$ cat src/rtl/uart_defs.sv
// Shared UART definitions: byte width and drain/receive FSM state encodings.
// Intended for reuse by both the transmit FIFO and a later receive buffer.
package uart_defs;

  localparam int unsigned BYTE_W = 8;

  typedef enum logic [1:0] {
    StIdle = 2'b00,
    StBusy = 2'b01,
    StDone = 2'b10
  } uart_state_e;

endpackage

$ cat src/rtl/uart_fifo_ram.sv
// Byte storage for the UART FIFOs: DEPTH entries, one synchronous write port
// and one asynchronous read port. Contents are not reset.
// Ports:
//   clk_i           clock
//   we_i            write enable (write on rising edge)
//   waddr_i/wdata_i write address / data
//   raddr_i         read address
//   rdata_o         combinational read data
module uart_fifo_ram
  import uart_defs::*;
#(
  parameter int unsigned DEPTH  = 16,
  parameter int unsigned ADDR_W = 4
) (
  input  logic              clk_i,
  input  logic              we_i,
  input  logic [ADDR_W-1:0] waddr_i,
  input  logic [BYTE_W-1:0] wdata_i,
  input  logic [ADDR_W-1:0] raddr_i,
  output logic [BYTE_W-1:0] rdata_o
);

  logic [BYTE_W-1:0] mem_q [DEPTH];

  always_ff @(posedge clk_i) begin
    if (we_i) begin
      mem_q[waddr_i] <= wdata_i;
    end
  end

  assign rdata_o = mem_q[raddr_i];

endmodule

$ cat src/rtl/uart_tx_fifo.sv
// Byte FIFO feeding uart_tx. Producers push at clock rate; a three-state drain
// FSM issues one byte at a time using the write_enable / TC handshake.
// Optional feature macro: UART_TX_FIFO_OVERFLOW_EN builds a sticky overflow
// flag set on any push attempted while full; without it overflow is tied 0.
// Ports:
//   clk, reset_bar      clock, asynchronous active-low reset
//   wr_data, wr_en      push byte / request (dropped while full)
//   full, empty, count  occupancy status (combinational from count register)
//   tx_data             registered byte to uart_tx, held between issues
//   tx_write_enable     one-cycle registered issue pulse
//   tx_tc               transmission complete / idle from uart_tx
//   overflow            sticky dropped-push flag
module uart_tx_fifo
  import uart_defs::*;
#(
  parameter int unsigned DEPTH  = 16,
  parameter int unsigned ADDR_W = 4
) (
  input  logic              clk,
  input  logic              reset_bar,
  input  logic [BYTE_W-1:0] wr_data,
  input  logic              wr_en,
  output logic              full,
  output logic              empty,
  output logic [ADDR_W:0]   count,
  output logic [BYTE_W-1:0] tx_data,
  output logic              tx_write_enable,
  input  logic              tx_tc,
  output logic              overflow
);

  logic [ADDR_W-1:0] wr_ptr_q, wr_ptr_d;
  logic [ADDR_W-1:0] rd_ptr_q, rd_ptr_d;
  logic [ADDR_W:0]   count_q, count_d;
  uart_state_e       state_q, state_d;
  logic [BYTE_W-1:0] tx_data_q, tx_data_d;
  logic              tx_we_q, tx_we_d;
  logic [BYTE_W-1:0] rd_data;
  logic              push, pop;

  assign full  = (count_q == (ADDR_W+1)'(DEPTH));
  assign empty = (count_q == '0);
  assign count = count_q;
  // A push while full is dropped even if a pop happens on the same edge.
  assign push  = wr_en && !full;

  uart_fifo_ram #(
    .DEPTH  (DEPTH),
    .ADDR_W (ADDR_W)
  ) u_ram (
    .clk_i   (clk),
    .we_i    (push),
    .waddr_i (wr_ptr_q),
    .wdata_i (wr_data),
    .raddr_i (rd_ptr_q),
    .rdata_o (rd_data)
  );

  // Drain FSM: issue in IDLE, wait for TC to fall (BUSY), then rise (DONE).
  always_comb begin
    state_d   = state_q;
    tx_we_d   = 1'b0;
    tx_data_d = tx_data_q;
    pop       = 1'b0;
    case (state_q)
      StIdle: begin
        if (!empty && tx_tc) begin
          pop       = 1'b1;
          tx_we_d   = 1'b1;
          tx_data_d = rd_data;
          state_d   = StBusy;
        end
      end
      StBusy: begin
        if (!tx_tc) state_d = StDone;
      end
      StDone: begin
        if (tx_tc) state_d = StIdle;
      end
      default: state_d = StIdle;
    endcase
  end

  always_comb begin
    wr_ptr_d = push ? wr_ptr_q + ADDR_W'(1) : wr_ptr_q;
    rd_ptr_d = pop ? rd_ptr_q + ADDR_W'(1) : rd_ptr_q;
    unique case ({push, pop})
      2'b10:   count_d = count_q + (ADDR_W+1)'(1);
      2'b01:   count_d = count_q - (ADDR_W+1)'(1);
      default: count_d = count_q;
    endcase
  end

  always_ff @(posedge clk or negedge reset_bar) begin
    if (!reset_bar) begin
      wr_ptr_q  <= '0;
      rd_ptr_q  <= '0;
      count_q   <= '0;
      state_q   <= StIdle;
      tx_data_q <= '0;
      tx_we_q   <= 1'b0;
    end else begin
      wr_ptr_q  <= wr_ptr_d;
      rd_ptr_q  <= rd_ptr_d;
      count_q   <= count_d;
      state_q   <= state_d;
      tx_data_q <= tx_data_d;
      tx_we_q   <= tx_we_d;
    end
  end

  assign tx_data         = tx_data_q;
  assign tx_write_enable = tx_we_q;

`ifdef UART_TX_FIFO_OVERFLOW_EN
  logic overflow_q, overflow_d;

  always_comb begin
    overflow_d = overflow_q | (wr_en & full);
  end

  always_ff @(posedge clk or negedge reset_bar) begin
    if (!reset_bar) begin
      overflow_q <= 1'b0;
    end else begin
      overflow_q <= overflow_d;
    end
  end

  assign overflow = overflow_q;
`else
  assign overflow = 1'b0;
`endif

endmodule

$ cat config.mk
export PLATFORM = ihp-sg13g2
export DESIGN_NAME = uart_tx_fifo
export DESIGN_NICKNAME = d
export VERILOG_FILES = /design/src/rtl/uart_defs.sv /design/src/rtl/uart_fifo_ram.sv /design/src/rtl/uart_tx_fifo.sv
export SDC_FILE = /design/constraint.sdc
export NUM_CORES = 1
export LEC_CHECK = 0
export BUFFER_PORTS_ARGS = -buffer_cell sg13g2_buf_4
export CAP_MARGIN = 10
export CORE_MARGIN = 20
export CORE_UTILIZATION = 55
export CTS_CLUSTER_SIZE = 8
export DETAILED_ROUTE_END_ITERATION = 16
export PLACE_DENSITY = 0.75
export SYNTH_ARGS = -nofsm -noshare
export SYNTH_HDL_FRONTEND = slang
export SYNTH_HIERARCHICAL = 1
export SYNTH_SLANG_ARGS = --single-unit
$ cat constraint.sdc
create_clock -name clk -period 3 [get_ports clk]
set_input_delay 0.45 -clock clk [delete_from_list [all_inputs] [get_ports clk]]
set_output_delay 0.45 -clock clk [all_outputs]
set_load 0.01 [all_outputs]
==> results of run 1 <==
[critical path: cells and delay by family, from the launching register on]
| family | cells | cell delay (ps) |
|---|---|---|
| simple gates | 3 | 1070 |
| mux | 1 | 310 |
| flops | 1 | 290 |
| compound gates | 1 | 150 |
| buf+inv | 1 | 110 |
[metal layers]
layer   track usage  wire length, um  vias to the layer above
Metal1            -                -                     2179
Metal2        0.197            11300                     1961
Metal3        0.124             9370                       77
Metal4            0              351                        2
Metal5            0                2                        -
[final timing paths]
check,slack [ps],cells past startpoint,end
max,950,6,u_ram/mem_q[12][1]$_DFFE_PP_
min,210,2,state_q[1]$_DFFE_PN0P_
max reg2reg,950,6,u_ram/mem_q[12][1]$_DFFE_PP_
min reg2reg,310,1,wr_ptr_q[0]$_DFFE_PN0P_
max in group asynchronous,2440,2,tx_data[6]$_DFFE_PN0P_
min in group asynchronous,260,1,tx_data[0]$_DFFE_PN0P_
[cell usage after synthesis, drive strengths merged]
cell type    n
nand2b       4
xor2         1
dfrbpq     152
buf         48
a21o         3
mux4        32
nor4         3
inv          7
nand2       12
xnor2       10
a21oi        4
o21ai        2
tielo        1
nor2        18
and2         4
tiehi        1
nand4        4
nor2b        3
mux2       137
or4          1
nand3        5
nor3         9
nand3b       2
a22oi       17
a221oi       4
[through the flow]
stage               area [sq um]  total power [mW]   util  worst slack, ps
CTS                        15400              8.85  0.683              972
global placement           13900              6.46  0.615              942
floorplan                  13900              6.05      -             1710
detailed placement         13900              6.54  0.615              920
finish                     15400              8.82  0.683              949
global route               15400              9.16  0.683              809
[registers in the layout, summed over array words and instances (netlist names)]
signal           count
u_ram/mem_q        128
tx_data              8
count                5
rd_ptr_q             4
wr_ptr_q             4
state_q              2
tx_write_enable      1
[cell type report]
| cell class | instances | area share |
|---|---|---|
| Timing Repair Buffer | 61 | 0.0416 |
| Clock inverter | 8 | 0.00282 |
| Clock buffer | 49 | 0.0975 |
| Sequential cell | 152 | 0.483 |
| Inverter | 7 | 0.00271 |
| Tie cell | 129 | 0.0607 |
| Multi-Input combinational cell | 275 | 0.312 |
[cell families (layout without fill, tap and decap cells)]
group                  after synthesis  count (layout)  share of synthesized area
AO/OA/AOI/OAI                       30              30                     0.0259
AND/OR/NAND/NOR                     65              65                     0.0462
flip-flops                         152             152                      0.576
multiplexers                       169             169                      0.288
buffers and inverters               55             125                     0.0511
XOR/XNOR                            11              11                     0.0123
other                                2             129                    0.00112
[power groups by stage]
stage	sequential (mW)	combinational, mW	clock, mW
4_1_cts	4.47	2.07	2.31
2_1_floorplan	4.35	1.70	0
5_1_grt	4.54	2.21	2.41
6_report	4.47	2.06	2.29
3_5_place_dp	4.49	2.05	0
3_3_place_gp	4.45	2.01	0
==> flow_metrics.py, run 1 <==
metrics = {
    "layout": {
        "diodes": 0,
        "multiInputGateArea_sq_mm": 0.00481,
        "fin_nets": 687,
        "nFillCells": 961,
        "seqCellArea_sq_mm": 0.00745,
        "area_delta_synth_final_pct": 19.3,
        "layoutNonFillerInstCount": 681,
        "drive_gt1_frac": 0.137,
        "final_common_cell": "dfrbpq_1",
        "mostFrequentLayoutCells": "dfrbpq_1, mux2_1, tiehi",
    },
    "clock_tree": {
        "cts_buffers": 49,
        "root_buffer": "buf_8",
        "clk_pin_slew_ps": 20,
        "hold_buffers": 0,
        "clk_latency_ps": 370,
        "cts_resized": 0,
        "htreeDepth": 5,
        "cts_max_path_buffers": 3,
        "cts_tree": "built",
        "postCtsSetupBuffers": 0,
        "numClockSinks": 152,
    },
    "synthesis": {
        "synthCells": 484,
        "ys_types": 33,
        "ys_seq_area_frac": 0.576,
        "synthTopCellsByArea": "dfrbpq_1, mux2_1, mux4_1",
        "synth-seq-cells": 152,
        "yosys.area.top_type": "dfrbpq_1",
        "synth_area_sq_mm": 0.0129,
        "synth_top_area_share": 0.576,
        "synth_warnings": 4,
        "syn_area_per_cell_sq_um": 26.7,
    },
    "detailed_routing": {
        "num_vias": 4219,
        "drc": 0,
        "drtAntennaViolNets": 0,
        "routedWlPerCell_um": 30.8,
        "wirelength_mm": 21.0,
        "drtIter0Drc": 234,
        "drtPass1Iterations": 4,
        "vias_per_cell": 6.20,
    },
    "flow_run": {
        "maxCapViolations": 0,
    },
    "timing": {
        "slew_viol_final": 0,
        "max_freq_ghz": 0.488,
        "hold_ws_ps": 214,
        "clock_skew_ps": 3.66,
        "tns_ps": 0,
        "fin_crit_sh": 0.684,
        "finalSetupViolations": 0,
        "relSlewSlack": 0.639,
        "worst_pin_slew_ps": 905,
        "finalCriticalPeriod_ps": 2050,
        "drv_fanout": 1,
        "rsz0062_at_grt": "false",
        "hold_viol": 0,
    },
    "worst_setup_path": {
        "cp.required_ps": 3250,
        "critical_path.max_stage_delay_ps": 740,
        "endpoint_kind": "flop",
        "crit_chain": "or4_1 > o21ai_1 > inv_2 > nand2b_1 > nor3_1 > mux2_1",
        "critPathArrivalTime_ps": 2300,
        "path_max_fanout": 8,
        "crit_type": "reg2reg",
        "crit_path_top_delay_cell": "nor3_1",
        "crit_start": "count[1]$_DFFE_PN0P_",
        "r2r_start": "count[1]$_DFFE_PN0P_",
        "startpoint_type": "flop",
    },
    "pwr": {
        "seqPwrFrac": 0.507,
        "power.share.combinational": 0.234,
        "power.switching_mw": 1.88,
        "internal_power_mw": 6.93,
        "power_per_cell_area_mw_per_mm2": 571,
        "swShare": 0.214,
        "p_leak_nw": 568,
        "clock_power_share": 0.259,
        "ir_drop_v": 0.00833,
    },
    "grt": {
        "grt_max_degree": 17,
        "grt_pass1_vias": 4568,
        "grt_overflow": 0,
        "grt_pass1_wl_mm": 32.5,
        "grtUsageTotal": 0.0783,
        "antenna_found_initial": 0,
    },
    "placement": {
        "dp.cells": 624,
        "place_congestion": 0.473,
        "io_buffer_count": 27,
        "post-dp-hpwl_mm": 14.5,
    },
    "floorplanning": {
        "rows": 39,
        "dieArea_sq_mm": 0.0374,
        "die_w_um": 193,
        "core_sq_mm": 0.0226,
        "ios": 29,
        "floorplan.initialDensity": 0.573,
        "die_h_um": 193,
        "num_tap_cells": 0,
    },
    "status": {
        "violations": "max-fanout violations",
        "status": "finished, violations left",
    },
    "hold_path": {
        "holdCritStartpoint": "tx_tc",
        "hp-class": "in2reg",
    },
}
Note: power is estimated with default switching activity, not from simulation.
==> run 2, diff against run 1 <==
--- a/config.mk
+++ b/config.mk
@@ -5,6 +5,7 @@
 export SDC_FILE = /design/constraint.sdc
 export NUM_CORES = 1
 export LEC_CHECK = 0
+export ABC_AREA = 1
 export BUFFER_PORTS_ARGS = -buffer_cell sg13g2_buf_4
 export CAP_MARGIN = 10
 export CORE_MARGIN = 20
==> constraint.sdc (replaced) <==
create_clock -name clk -period 1.9 [get_ports clk]
set_input_delay 0.285 -clock clk [delete_from_list [all_inputs] [get_ports clk]]
set_output_delay 0.285 -clock clk [all_outputs]
set_load 0.01 [all_outputs]
==> run 2 against run 1 <==
  * The flow still finishes with violations (max-fanout violations)
  * Routed wire length rose by 21%
  * Combinational power grew 79%
  * Highest routed layer is now Metal4
  * Utilization increased by 0.93 points
  * Sequential share of layout area shrank 3.1 points
  * Largest cell class unchanged
  * Non-clock buffer count is 47 higher
  * Synthesized area is 5.7% higher
  * Worst setup slack got worse by 730 ps
  * Register-to-register slack got worse by 730 ps
  * Clock skew is 6.7 ps higher
==> flow_metrics.py, run 2 <==
metrics = {
    "floorplanning": {
        "rows": 40,
        "ios": 29,
        "core_sq_mm": 0.0238,
        "floorplan.initialDensity": 0.574,
        "num_tap_cells": 0,
        "die_w_um": 198,
        "dieArea_sq_mm": 0.0391,
        "die_h_um": 198,
    },
    "worst_setup_path": {
        "path_max_fanout": 8,
        "critPathArrivalTime_ps": 1930,
        "r2r_start": "count[0]$_DFFE_PN0P_",
        "crit_chain": "nor2_1 > nand3_1 > nand2_2 > inv_1 > nand3_1 > nor2_2 > buf_1 > nor2_1 > a21oi_1",
        "cp_num_buf_inv": 2,
        "crit_family": "simple AND/OR/NAND/NOR gates",
        "cp.required_ps": 2140,
        "r2r_slack_ps": 210,
        "endpoint_kind": "flop",
        "crit_path_top_delay_cell": "nand3_1",
        "startpoint_type": "flop",
        "r2r-end": "u_ram/mem_q[13][7]$_DFFE_PP_",
        "crit_type": "reg2reg",
        "critical_path.max_stage_delay_ps": 300,
        "r2r_cells": 9,
    },
    "synthesis": {
        "ys.flop_type": "dfrbpq_1",
        "yosys.area.top_type": "dfrbpq_1",
        "syn_area_per_cell_sq_um": 15.7,
        "ys_seq_area_frac": 0.545,
        "ys_types": 29,
        "synth_warnings": 4,
        "synth_area_sq_mm": 0.0137,
        "synth_top_area_share": 0.545,
        "synthTopCellsByArea": "dfrbpq_1, nand2_1, o21ai_1",
        "synthCells": 869,
        "synth-seq-cells": 152,
        "synth_common_cells": "nand2_1, dfrbpq_1, o21ai_1, nand3_1, inv_1",
        "yosysMostFrequentCell": "nand2_1",
    },
    "detailed_routing": {
        "drtIter0Drc": 312,
        "routed-wl-metal3_mm": 11.6,
        "num_vias": 6105,
        "metal2Wirelength_mm": 13.1,
        "top_layer": "Metal4",
        "drc": 0,
        "drtAntennaViolNets": 0,
        "wl_metal4_um": 643,
        "vias_per_cell": 5.51,
        "drtPass1Iterations": 4,
        "wirelength_mm": 25.4,
        "routedWlPerCell_um": 22.9,
    },
    "pwr": {
        "power_per_cell_area_mw_per_mm2": 863,
        "finalPower_mw": 14.2,
        "p_leak_nw": 556,
        "ir_drop_v": 0.0168,
    },
    "grt": {
        "grt_pass1_wl_mm": 40.2,
        "grtUsageTotal": 0.0893,
        "grt_pass1_vias": 6312,
        "grt_max_degree": 17,
        "antenna_found_initial": 0,
        "grt_overflow": 0,
    },
    "timing": {
        "hold_viol": 0,
        "fin_crit_sh": 0.887,
        "finalCriticalPeriod_ps": 1690,
        "worst_pin_slew_ps": 281,
        "tns_ps": 0,
        "max_freq_ghz": 0.593,
        "finalSetupViolations": 0,
        "rsz0062_at_grt": "false",
        "relSlewSlack": 0.888,
        "slew_viol_final": 0,
        "drv_fanout": 1,
        "clock_skew_ps": 10.3,
    },
    "placement": {
        "io_buffer_count": 27,
        "post-dp-hpwl_mm": 18.7,
        "dp.cells": 1050,
        "place_congestion": 0.506,
    },
    "clock_tree": {
        "clk_pin_slew_ps": 30,
        "postCtsSetupBuffers": 0,
        "root_buffer": "buf_8",
        "cts_buffers": 49,
        "numClockSinks": 152,
        "cts_resized": 0,
        "cts_tree": "built",
        "clk_latency_ps": 380,
        "hold_buffers": 0,
        "htreeDepth": 5,
        "cts_max_path_buffers": 3,
    },
    "status": {
        "status": "finished, violations left",
        "violations": "max-fanout violations",
    },
    "hold_path": {
        "hp-class": "in2reg",
        "holdPathStages": 3,
        "hold_end": "u_ram/mem_q[5][4]$_DFFE_PP_",
        "holdCritStartpoint": "wr_data[4]",
    },
    "layout": {
        "drive_gt1_frac": 0.107,
        "nFillCells": 1167,
        "diodes": 0,
        "layoutNonFillerInstCount": 1107,
        "mostFrequentLayoutCells": "nand2_1, dfrbpq_1, tiehi",
        "final_common_cell": "nand2_1",
        "area_delta_synth_final_pct": 20.6,
        "utilization": 0.693,
        "regMostFlops": "u_ram/mem_q",
        "largest_reg_flops": 128,
        "fin_nets": 1113,
    },
    "flow_run": {
        "maxCapViolations": 0,
    },
}
## run 2: cell count changes after synthesis, moves of 16 or more
cell | previous run | this run
a22oi_1 | 17 | 1
o21ai_1 | 2 | 118
nand2b_1 | 4 | 49
mux2_1 | 129 | 8
a21oi_1 | 4 | 34
nand2_1 | 11 | 214
nand2_2 | 1 | 18
nor2_1 | 18 | 36
inv_1 | 5 | 59
nand3_1 | 5 | 87
mux4_1 | 32 | 0
## run 2: how the worst max path moves through the flow
stage                    startpoint                            to  cells after the start
2_1_floorplan  count[0]$_DFFE_PN0P_   u_ram/mem_q[9][0]$_DFFE_PP_                     10
3_3_place_gp   count[0]$_DFFE_PN0P_   u_ram/mem_q[9][1]$_DFFE_PP_                      9
3_5_place_dp   count[0]$_DFFE_PN0P_   u_ram/mem_q[9][7]$_DFFE_PP_                      9
4_1_cts        count[0]$_DFFE_PN0P_   u_ram/mem_q[9][7]$_DFFE_PP_                      9
5_1_grt        count[0]$_DFFE_PN0P_  u_ram/mem_q[13][4]$_DFFE_PP_                      9
6_report       count[0]$_DFFE_PN0P_  u_ram/mem_q[13][7]$_DFFE_PP_                      9
## run 2: power breakdown
group / internal, mW / switching [mW] / total (mW)
sequential: 6.38 / 0.559 / 6.94
combinational: 1.53 / 2.15 / 3.68
clock: 2.51 / 1.11 / 3.62
total: 10.4 / 3.82 / 14.2
## run 2: layout make-up
class                   instances  area (sq um)  area share
inverters                      63           357      0.0217
clock inverters                 8          43.5     0.00264
tie cells                     129           936      0.0568
clock buffers                  49          1500      0.0912
multi-input cells             598          5200       0.315
flip-flops and latches        152          7450       0.452
repair buffers                108          1000      0.0606
## run 2: logic make-up (layout without fill, tap and decap cells)
| family | Yosys count | after routing | synth area share |
|---|---|---|---|
| AND/OR/NAND/NOR | 426 | 426 | 0.256 |
| flip-flops | 152 | 152 | 0.545 |
| AO/OA/AOI/OAI | 155 | 155 | 0.104 |
| other | 2 | 129 | 0.00106 |
| buffers and inverters | 117 | 228 | 0.0738 |
| multiplexers | 8 | 8 | 0.0106 |
| XOR/XNOR | 9 | 9 | 0.00956 |
## run 2: layer usage
| metal | vias up | global-route usage |
|---|---|---|
| Metal1 | 3268 | - |
| Metal2 | 2727 | 0.213 |
| Metal3 | 110 | 0.150 |
| Metal4 | 0 | 0.000455 |
| Metal5 | - | 0 |
## run 2: tightest hold or removal path: stages
cell     delay [ps]
buf_4            60
nand2_2          30
o21ai_1          40
## run 2: stage by stage
stage          cell area (sq um)  hold WS [ps]  worst slack (ps)
2_1_floorplan              14600           258               668
3_3_place_gp               14900           276               282
3_5_place_dp               14900           279               201
4_1_cts                    16500          57.0               159
5_1_grt                    16500          50.7              76.3
6_report                   16500          78.3               214
==> run 3, diff against run 2 <==
--- a/config.mk
+++ b/config.mk
@@ -6,10 +6,12 @@
 export NUM_CORES = 1
 export LEC_CHECK = 0
 export ABC_AREA = 1
+export ABC_CLOCK_PERIOD_IN_PS = 1900
 export BUFFER_PORTS_ARGS = -buffer_cell sg13g2_buf_4
 export CAP_MARGIN = 10
 export CORE_MARGIN = 20
 export CORE_UTILIZATION = 55
+export CTS_BUF_LIST = sg13g2_buf_2 sg13g2_buf_4 sg13g2_buf_8
 export CTS_CLUSTER_SIZE = 8
 export DETAILED_ROUTE_END_ITERATION = 16
 export PLACE_DENSITY = 0.75
==> run 3 against run 2 <==
  * Maximum frequency decreased by 2.4%
  * Final area fell by 2.1%
  * The flow still finishes with violations (max-fanout violations)
  * Routed wire length decreased by 0.95%
  * Highest routed layer unchanged
  * Largest power group unchanged
  * Via count grew 0.44%
  * Utilization shrank 1.5 points
  * Sequential share of layout area up 0.99 points
  * Die area unchanged
  * Count of clock-buffer cells in the layout did not move
  * Critical path type unchanged
  * Clock skew down 4.9 ps
  * Combinational power hardly changed
==> flow_metrics.py, run 3 (same netlist as run 2, synthesis figures left out) <==
metrics = {
    "timing": {
        "slew_viol_final": 0,
        "fin_crit_sh": 0.909,
        "rsz0062_at_grt": "false",
        "clock_skew_ps": 5.48,
        "finalCriticalPeriod_ps": 1730,
        "relSlewSlack": 0.879,
        "hold_viol": 0,
        "max_freq_ghz": 0.579,
        "timing.final.ws_setup_ps": 174,
        "worst_pin_slew_ps": 305,
        "tns_ps": 0,
        "finalSetupViolations": 0,
        "drv_fanout": 1,
    },
    "detailed_routing": {
        "wl_metal4_um": 804,
        "vias_per_cell": 5.54,
        "drtAntennaViolNets": 0,
        "routedWlPerCell_um": 22.7,
        "routed-wl-metal3_mm": 11.6,
        "drtIter0Drc": 360,
        "wirelength_mm": 25.1,
        "drc": 0,
        "metal2Wirelength_mm": 12.8,
        "num_vias": 6132,
        "drtPass1Iterations": 5,
    },
    "status": {
        "violations": "max-fanout violations",
        "status": "finished, violations left",
    },
    "layout": {
        "diodes": 0,
        "seqCellArea_sq_mm": 0.00745,
        "final_common_cell": "nand2_1",
        "regMostFlops": "u_ram/mem_q",
        "area_delta_synth_final_pct": 18.1,
        "multiInputGateArea_sq_mm": 0.00520,
        "fin_nets": 1113,
        "utilization": 0.678,
        "drive_gt1_frac": 0.106,
        "largest_reg_flops": 128,
        "nFillCells": 1207,
        "mostFrequentLayoutCells": "nand2_1, dfrbpq_1, tiehi",
    },
    "clock_tree": {
        "numClockSinks": 152,
        "cts_resized": 0,
        "cts_max_path_buffers": 3,
        "root_buffer": "buf_8",
        "cts_buffers": 49,
        "hold_buffers": 0,
        "clk_pin_slew_ps": 30,
        "postCtsSetupBuffers": 0,
        "clk_latency_ps": 310,
        "cts_tree": "built",
        "htreeDepth": 5,
    },
    "worst_setup_path": {
        "path_max_fanout": 8,
        "cp.required_ps": 2080,
        "endpoint_kind": "flop",
        "startpoint_type": "flop",
        "critPathArrivalTime_ps": 1910,
        "crit_type": "reg2reg",
    },
    "floorplanning": {
        "die_w_um": 198,
        "die_h_um": 198,
        "num_tap_cells": 0,
        "floorplan.initialDensity": 0.574,
        "rows": 40,
        "dieArea_sq_mm": 0.0391,
        "ios": 29,
        "core_sq_mm": 0.0238,
    },
    "pwr": {
        "p_leak_nw": 566,
        "finalPower_mw": 13.5,
        "ir_drop_v": 0.0140,
        "power_per_cell_area_mw_per_mm2": 837,
    },
    "placement": {
        "io_buffer_count": 27,
        "place_congestion": 0.506,
        "post-dp-hpwl_mm": 18.7,
        "placement.setup.worst_slack_ps": 201,
    },
    "grt": {
        "grt_pass1_wl_mm": 39.9,
        "grtUsageTotal": 0.0883,
        "antenna_found_initial": 0,
        "grt_pass1_vias": 6296,
        "grt_overflow": 0,
        "grt_max_degree": 17,
    },
    "hold_path": {
        "hp-class": "in2reg",
    },
    "flow_run": {
        "maxCapViolations": 0,
    },
}
==> run 3: cell type report <==
type	instances	share of cell area
sequential	152	0.461
multi-input combinational	598	0.322
clock buffer	49	0.0716
timing repair buffer	108	0.0620
tie	129	0.0580
inverter	63	0.0221
clock inverter	8	0.00270
==> run 3: report_power, final <==
group,switching (mW),internal [mW],total [mW]
Combinational,2.14,1.52,3.66
Sequential,0.558,6.38,6.94
Clock,1.00,1.90,2.90
Total,3.70,9.80,13.5
==> run 3: per-stage QoR <==
step | area, sq um | cells | hold WS, ps
after detailed placement | 14900 | 1050 | 279
after global placement | 14900 | 1050 | 276
final | 16100 | 1107 | 150
after global routing | 16100 | 1107 | 132
after CTS | 16100 | 1107 | 133
after floorplan | 14600 | 996 | 258
==> run 3: final timing paths <==
check | from | endpoint | slack, ps | cells after the start
min reg2reg | u_ram/mem_q[4][1]$_DFFE_PP_ | u_ram/mem_q[4][1]$_DFFE_PP_ | 290 | 2
min | wr_data[4] | u_ram/mem_q[5][4]$_DFFE_PP_ | 150 | 3
max reg2reg | count[0]$_DFFE_PN0P_ | u_ram/mem_q[9][7]$_DFFE_PP_ | 170 | 9
max in group asynchronous | reset_bar | rd_ptr_q[1]$_DFFE_PN0P_ | 1300 | 3
min in group asynchronous | reset_bar | tx_write_enable$_DFF_PN0_ | 170 | 1
max | count[0]$_DFFE_PN0P_ | u_ram/mem_q[9][7]$_DFFE_PP_ | 170 | 9
==> run 3: critical path: stages, from the launching register on <==
cell and delay [ps]:
dfrbpq_1 250, nor2_1 70, nand3_1 70, nand2_2 100, inv_1 170, nand3_1 280, nor2b_1 310, buf_1 220
nor2_1 60, a21oi_1 60
==> run 3: layer usage <==
metal / share of wire / GRT usage / vias up
Metal4: 0.032 / 0.000910 / 0
Metal3: 0.46 / 0.147 / 143
Metal5: 0 / 0 / -
Metal1: - / - / 3270
Metal2: 0.51 / 0.213 / 2719
